==> src/rtl/temporal_encoder.sv <==
// temporal_encoder: turns a vector of binary values into race-logic spikes inside one gamma window.
// Build option: define FALLING_ENC_EN for falling-edge encoding (default build is pulse-width encoding).
`timescale 1ns/1ps
module temporal_encoder #(
  parameter int GAMMA_CYCLE_WIDTH = 16,
  parameter int PULSE_WIDTH       = 8,
  parameter int N_CH              = 2,
  parameter int VAL_W             = $clog2(GAMMA_CYCLE_WIDTH)
) (
  input  logic                   aclk,
  input  logic                   grst,
  input  logic                   in_valid,
  output logic                   in_ready,
  input  logic [N_CH*VAL_W-1:0]  in_data,
  input  logic [N_CH-1:0]        in_null,
  output logic [N_CH-1:0]        spike,
  output logic                   gamma_rst,
  output logic                   busy
);

  typedef enum logic [1:0] {
    ST_IDLE  = 2'd0,
    ST_RESET = 2'd1,
    ST_RUN   = 2'd2
  } state_t;

  localparam logic [VAL_W-1:0] T_LAST = VAL_W'(GAMMA_CYCLE_WIDTH - 1);
  localparam logic [VAL_W-1:0] T_ONE  = VAL_W'(1);
`ifndef FALLING_ENC_EN
  localparam logic [VAL_W-1:0] CLAMP_MAX = VAL_W'(GAMMA_CYCLE_WIDTH - PULSE_WIDTH);
  localparam logic [VAL_W:0]   PW_X      = (VAL_W+1)'(PULSE_WIDTH);
`endif

  // Value stored into the active register; pulses are clamped so they never cross the window end.
  function automatic logic [VAL_W-1:0] load_val(input logic [VAL_W-1:0] v);
`ifdef FALLING_ENC_EN
    load_val = v;
`else
    if (v > CLAMP_MAX) load_val = CLAMP_MAX;
    else               load_val = v;
`endif
  endfunction

  function automatic logic spike_bit(input logic [VAL_W-1:0] v, input logic nul,
                                     input logic [VAL_W-1:0] t);
`ifdef FALLING_ENC_EN
    spike_bit = nul | (t < v);
`else
    spike_bit = !nul && ({1'b0, t} >= {1'b0, v}) && ({1'b0, t} < ({1'b0, v} + PW_X));
`endif
  endfunction

  state_t                  state_r, state_nxt_s;
  logic [VAL_W-1:0]        t_r, t_nxt_s;
  logic [N_CH*VAL_W-1:0]   next_data_r, act_data_r, act_load_s;
  logic [N_CH-1:0]         next_null_r, act_null_r;
  logic                    next_valid_r;
  logic                    accept_s, load_s;
  logic [N_CH-1:0]         spike_r, spike_nxt_s;
  logic                    gamma_rst_r, busy_r;

  assign in_ready  = !next_valid_r;
  assign accept_s  = in_valid & !next_valid_r;
  assign spike     = spike_r;
  assign gamma_rst = gamma_rst_r;
  assign busy      = busy_r;

  // State register plus registered outputs derived from the upcoming state.
  always_ff @(posedge aclk or posedge grst) begin
    if (grst) begin
      state_r     <= ST_IDLE;
      t_r         <= {VAL_W{1'b0}};
      spike_r     <= {N_CH{1'b0}};
      gamma_rst_r <= 1'b0;
      busy_r      <= 1'b0;
    end else begin
      state_r     <= state_nxt_s;
      t_r         <= t_nxt_s;
      spike_r     <= spike_nxt_s;
      gamma_rst_r <= (state_nxt_s == ST_RESET);
      busy_r      <= (state_nxt_s != ST_IDLE);
    end
  end

  // Next-state and window counter; load_s marks the next->active hand-over.
  always_comb begin
    state_nxt_s = state_r;
    t_nxt_s     = t_r;
    load_s      = 1'b0;
    case (state_r)
      ST_IDLE: begin
        t_nxt_s = {VAL_W{1'b0}};
        if (next_valid_r) begin
          state_nxt_s = ST_RESET;
          load_s      = 1'b1;
        end else begin
          state_nxt_s = ST_IDLE;
        end
      end
      ST_RESET: begin
        state_nxt_s = ST_RUN;
        t_nxt_s     = {VAL_W{1'b0}};
      end
      ST_RUN: begin
        if (t_r == T_LAST) begin
          t_nxt_s = {VAL_W{1'b0}};
          if (next_valid_r) begin
            state_nxt_s = ST_RESET;
            load_s      = 1'b1;
          end else begin
            state_nxt_s = ST_IDLE;
          end
        end else begin
          t_nxt_s = t_r + T_ONE;
        end
      end
      default: begin
        state_nxt_s = ST_IDLE;
        t_nxt_s     = {VAL_W{1'b0}};
      end
    endcase
  end

  // Spike levels for the upcoming cycle; only RUN cycles may carry a spike.
  always_comb begin
    spike_nxt_s = {N_CH{1'b0}};
    for (int i = 0; i < N_CH; i++) begin
      if (state_nxt_s == ST_RUN) begin
        spike_nxt_s[i] = spike_bit(act_data_r[i*VAL_W +: VAL_W], act_null_r[i], t_nxt_s);
      end else begin
        spike_nxt_s[i] = 1'b0;
      end
    end
  end

  // Per-channel value as it enters the active register.
  always_comb begin
    act_load_s = {(N_CH*VAL_W){1'b0}};
    for (int i = 0; i < N_CH; i++) begin
      act_load_s[i*VAL_W +: VAL_W] = load_val(next_data_r[i*VAL_W +: VAL_W]);
    end
  end

  // Next/active vector buffers; an accept always wins over the hand-over clear.
  always_ff @(posedge aclk or posedge grst) begin
    if (grst) begin
      next_data_r  <= {(N_CH*VAL_W){1'b0}};
      next_null_r  <= {N_CH{1'b0}};
      next_valid_r <= 1'b0;
      act_data_r   <= {(N_CH*VAL_W){1'b0}};
      act_null_r   <= {N_CH{1'b0}};
    end else begin
      if (load_s) begin
        act_data_r <= act_load_s;
        act_null_r <= next_null_r;
      end
      if (accept_s) begin
        next_data_r  <= in_data;
        next_null_r  <= in_null;
        next_valid_r <= 1'b1;
      end else if (load_s) begin
        next_valid_r <= 1'b0;
      end
    end
  end

endmodule
==> config.mk <==
export PLATFORM = ihp-sg13g2
export DESIGN_NAME = temporal_encoder
export DESIGN_NICKNAME = d
export VERILOG_FILES = /design/src/rtl/temporal_encoder.sv
export SDC_FILE = /design/constraint.sdc
export NUM_CORES = 1
export LEC_CHECK = 0
export BUFFER_PORTS_ARGS = -buffer_cell sg13g2_buf_2
export CELL_PAD_IN_SITES_DETAIL_PLACEMENT = 0
export CELL_PAD_IN_SITES_GLOBAL_PLACEMENT = 1
export CORE_MARGIN = 25
export CORE_UTILIZATION = 50
export DETAILED_ROUTE_END_ITERATION = 7
export HOLD_SLACK_MARGIN = 0.15
export PLACE_DENSITY = 0.87
export SLEW_MARGIN = 20
export SYNTH_ARGS = -nofsm -noshare
export SYNTH_HDL_FRONTEND = slang
export SYNTH_SLANG_ARGS = --single-unit
==> constraint.sdc <==
create_clock -name aclk -period 1.7 [get_ports aclk]
set_clock_uncertainty 0.15 [all_clocks]
set_input_delay 0.085 -clock aclk [delete_from_list [all_inputs] [get_ports aclk]]
set_output_delay 0.085 -clock aclk [all_outputs]
set_load 0.005 [all_outputs]
Yosys cells after proc, flatten, opt, wreduce, memory -nomap -nowiden

Cells that the tools add are included.

Register bits: 31
Bits of input ports: 13
Output and inout port bits: 5
Word-level logic and storage cells: 49

Add/subtract/negate cells: 3
Order comparisons: 6
Equal/unequal tests: 5
Mux-type cells: 14
Bitwise gates (word level): 1
Reductions and logical operators: 10

Operators with widths:

| cell                                                                  | count |
|---|---|
| 4-bit 2-to-1 mux                                                      | 4 |
| 4-bit by 4-bit adder with 5-bit output, second input constant         | 2 |
| 4-bit by 5-bit less-than comparator with 1-bit output                 | 2 |
| 4-bit greater-or-equal comparator                                     | 2 |
| 4-bit greater-than comparator, second input constant                  | 2 |
| 1-bit 2-to-1 mux                                                      | 7 |
| 2-bit one-hot mux with 3 select lines                                 | 1 |
| 4-bit by 1-bit adder with 4-bit output, second input constant         | 1 |
| 2-bit by 1-bit equality test with 1-bit output, second input constant | 2 |
| 2-bit equality test, second input constant                            | 2 |
| 4-bit equality test, second input constant                            | 1 |
| 1-bit logical AND                                                     | 4 |
| 2-bit nonzero test                                                    | 2 |
| 1-bit zero test                                                       | 3 |
| 2-bit zero test                                                       | 1 |
| 2-bit 2-to-1 mux                                                      | 1 |
| 1-bit one-hot mux with 2 select lines                                 | 1 |
| 1-bit AND                                                             | 1 |

Logic depth before layout (Yosys ltp)

Depth after elaboration: 7
Mapped depth: 6
Gate-level depth less buffers: 6

Worst setup path after synthesis

OpenSTA, ideal clock, no wires.

Path kind: register to register
Start point: register gamma_rst (netlist name)
End point: register spike_r[0], in the netlist spike[0]
Setup time: 0.122 ns
Arrival: 0.853 ns
Required time: 1.428 ns
Path slack: 0.576 ns
Cell stages (with the launch flop): 7
Buffers on the path: 0
Period minus slack after synthesis: 1.124 ns
Cells stage by stage: dfrbpq_1 > nand2b_2 > o21ai_1 > a22oi_1 > a21o_1 > o21ai_1 > mux2_1

RTL lines:

| element                | RTL line | text |
|---|---|---|
| end signal: assignment | 73       | `spike_r <= {N_CH{1'b0}};` |
| end signal: assignment | 79       | `spike_r <= spike_nxt_s;` |
| end: declaration       | 59       | `logic [N_CH-1:0] spike_r, spike_nxt_s;` |

Worst setup path in the final report

Start point: register t_r[1]
End point: register spike_r[1], in the netlist spike[1]

Word-level cells in the longest chain between the ends: 7
Elaborated cells between the ends (all ways): 12
Classes of those cells: add/sub: 1; order compare: 2; eq/ne: 2; mux: 5; reduce/logical: 2

RTL lines:

| element                                                                              | RTL line | text |
|---|---|---|
| start: declaration                                                                   | 54       | `logic [VAL_W-1:0] t_r, t_nxt_s;` |
| start signal: assignment                                                             | 72       | `t_r <= {VAL_W{1'b0}};` |
| start signal: assignment                                                             | 78       | `t_r <= t_nxt_s;` |
| 4-bit by 1-bit adder with 4-bit output / 4-bit equality test (equally long branches) | 114, 105 |  |
| 4-bit 2-to-1 mux                                                                     | 105      | `if (t_r == T_LAST) begin` |
| 4-bit 2-to-1 mux                                                                     | 90       | `case (state_r)` |
| 4-bit greater-or-equal comparator                                                    | 49       | `spike_bit = !nul && ({1'b0, t} >= {1'b0, v}) && ({1'b0, t} < ({1'b0, v} + PW_X));` |
| 1-bit logical AND (2 in series)                                                      | 49       |  |
| 1-bit 2-to-1 mux (*)                                                                 | 128      | `if (state_nxt_s == ST_RUN) begin` |
| named net spike_nxt_s[1]                                                             | 59       |  |

Mark *: on every way through the listed nets, which the timed path passes. The rest lies on a longest branch.
A chain may end at the register's enable or synchronous reset.

==> results by group <==
Outcome
  • Status: complete, no violations

Route
  • Final WL: about 3.5 mm
  • TritonRoute pass-1 iters: 4
  • Vias: approximately 880
  • Routed Antenna Nets: 0
  • 1st-iter DRT viols: between 50 and 60
  • Via density: between 5 and 6
  • Routed wire per std cell: 22.6 um
  • DRC viols: 0

CTS
  • Skew-Pair Late Insertion Delay: ~0.23 ns
  • H-tree levels: 3
  • Post-CTS Resized: 0
  • Max clock buf depth: 2
  • CTS tree: built
  • Clock root cell: buf_2
  • Num CTS Buffers: 9
  • Post-CTS Setup Inserts: 0
  • Clock slew at reported path FFs: roughly 0.06 ns
  • Clk sinks: 30
  • Hold buffer count at CTS: 13

Power
  • Total power: between 2 and 2.5 mW
  • Worst VDD drop: approximately 4700 uV
  • Leakage: ~120 nW
  • Pwr Density: about 830 mW/mm^2

Critical path
  • WS Path Type: register to register
  • Crit start category: register
  • Crit-path max FO: 7
  • Crit path DAT: approximately 1.3 ns
  • Critical Path RT: ~1.7 ns
  • R2R depth: 6
  • Crit. End Element: register

Floorplan
  • Well Taps: 0
  • FP Rows: 17
  • Die Y-Extent: 119 um
  • Core box area: between 0.004 and 0.005 mm^2
  • Die Area: 0.0142 mm^2
  • Die X: between 100 and 150 um
  • IO Pins: 18
  • Initial Utilization: between 50% and 60%

Layout
  • Cell area after layout: approximately 0.0029 mm^2
  • Nets: between 150 and 200
  • ANT cells: 0
  • Synth-to-Final Area Change: 19.8%
  • Share of cells above drive strength 1: 20.3%

Yosys
  • Synthesized area per cell: 22.2 um^2
  • Biggest area consumer among synthesized cells: dfrbpq_1
  • Largest cells by area after synthesis: dfrbpq_1, mux2_1, nor2b_1
  • Distinct cells, synth: 24
  • FF+latch count, synth: 30
  • Post-synth top flop: dfrbpq_1
  • Seq/Total Area, Yosys: around three fifths
  • Cells after Synth: 108
  • Yosys Warn Count: 1
  • Post-Syn Area: approximately 0.0024 mm^2
  • Top cell type's share of synthesized area: between 60% and 70%
  • Syn Nets: 121

Global routing
  • GRT Total Usage: under 10%
  • GR Layer Usage Metal4: less than 1%
  • Grt Metal2 use: around a tenth
  • Global route hottest layer: Metal2
  • Pin count of the biggest net entering global routing: 9
  • First-pass GRT wire length: roughly 5.7 mm
  • Initial antenna violation count: 0
  • Vias in the first global route: slightly above 900
  • Grt ovf: 0
  • Metal3 GRT Util: under 10%

Placed design
  • Dpl ws: roughly 0.43 ns
  • Number of port buffers: 17
  • Placed cell areas: 0.00256 mm^2
  • Dpl hpwl: ~2.6 mm
  • Gpl congestion: between 0.4 and 0.5

Timing
  • Worst Max-Slew Pin Slew: 0.221 ns
  • Slew Limit Fails: 0
  • Total negative slack: 0 ns
  • Post-route setup slack: just under 0.4 ns
  • Max transition margin: roughly nine tenths
  • Highest clock rate: ~760 MHz
  • Final hold vios: 0
  • Fin crit period: 1.31 ns
  • Tcrit/Tclk final: 77.1%
  • Setup violations, final: 0
  • Max-fanout violation count: 0
  • RSZ-0062 raised after global routing: no

Run
  • Total of max-cap violations: 0

Worst hold path
  • Hold Crit Class: register to register
  • WHS Path Cells: 2
## kinds of logic after synthesis
group | Yosys count | synth area share, %
flip-flops | 30 | 61.4
AND/OR/NAND/NOR | 30 | 11.8
multiplexers | 20 | 15.2
AO/OA/AOI/OAI | 17 | 7.50
buffers and inverters | 9 | 2.88
XOR/XNOR | 2 | 1.21
## path summary, 6_finish.rpt
check | startpoint | slack [ns] | end
worst max-delay path | t_r[1]$_DFF_PP0_ | 0.39 | spike[1]$_DFF_PP0_
worst min-delay path | next_data_r[4]$_DFFE_PP0P_ | 0.15 | act_data_r[4]$_DFFE_PP0P_
worst max register to register | t_r[1]$_DFF_PP0_ | 0.39 | spike[1]$_DFF_PP0_
worst min register to register | next_data_r[4]$_DFFE_PP0P_ | 0.15 | act_data_r[4]$_DFFE_PP0P_
max in group asynchronous | grst | 0.53 | spike[1]$_DFF_PP0_
min in group asynchronous | grst | 0.40 | act_data_r[2]$_DFFE_PP0P_
## metal layers
metal,routed length [um],vias up,part of all wire (%)
Metal5,0,-,0
Metal2,1960,385,57
Metal3,1460,6,42
Metal1,-,485,-
Metal4,47,0,1.4
## synthesized netlist by cell type, drive strengths merged, types with 4 or more instances
cell type and count:
nand2b 5, dfrbpq 30, inv 7, nand2 5
o21ai 6, nor2 4, mux2 20, nor2b 7
a21oi 6
## sequential cells by signal, indices dropped and copies added, names as in the netlist, 2 cells and up
name and count:
next_null_r 2, act_null_r 2, next_data_r 8, t_r 4, act_data_r 8, spike 2
## through the flow
stage | hold slack (ns) | utilization, % | instances
after floorplan | 0.0511 | - | 108
after global placement | 0.0963 | 58.1 | 129
after detailed placement | 0.0969 | 58.1 | 129
after CTS | 0.151 | 65.0 | 153
after global routing | 0.160 | 65.0 | 153
final | 0.151 | 65.0 | 153
## worst max-delay path, stage by stage (launching register included)
cell	delay, ns
dfrbpq_1	0.25
nand2_1	0.09
xnor2_1	0.12
nand2_1	0.13
a221oi_1	0.23
nand3_1	0.12
a21oi_1	0.08
## placed cells by master (no fill, tap or decap), drive strengths merged
master	Yosys	routed
o21ai	6	6
nand3	2	2
nand2b	5	5
dfrbpq	30	30
dlygate4sd3	0	13
nand4	1	1
nand2	5	5
nor2	4	4
nor3	1	1
a21oi	6	6
nor2b	7	7
a21o	2	2
nand3b	2	2
inv	7	9
or3	1	1
a221oi	2	2
buf	2	32
or2	2	2
a22oi	1	1
mux2	20	20
xnor2	2	2
## power by group
| part | total, mW | switching (mW) | internal, mW |
|---|---|---|---|
| clock network | 0.262 | 0.155 | 0.107 |
| logic | 0.624 | 0.233 | 0.391 |
| registers | 1.50 | 0.126 | 1.37 |
| total | 2.39 | 0.514 | 1.87 |
## cell type report
class,count,area [um^2]
Multi-Input combinational cell,69,855
Fill cell,208,1540
Clock buffer,9,81.6
Inverter,7,38.1
Sequential cell,30,1470
Clock inverter,2,10.9
Timing Repair Buffer,36,412
(Power assumes the default switching activity.)
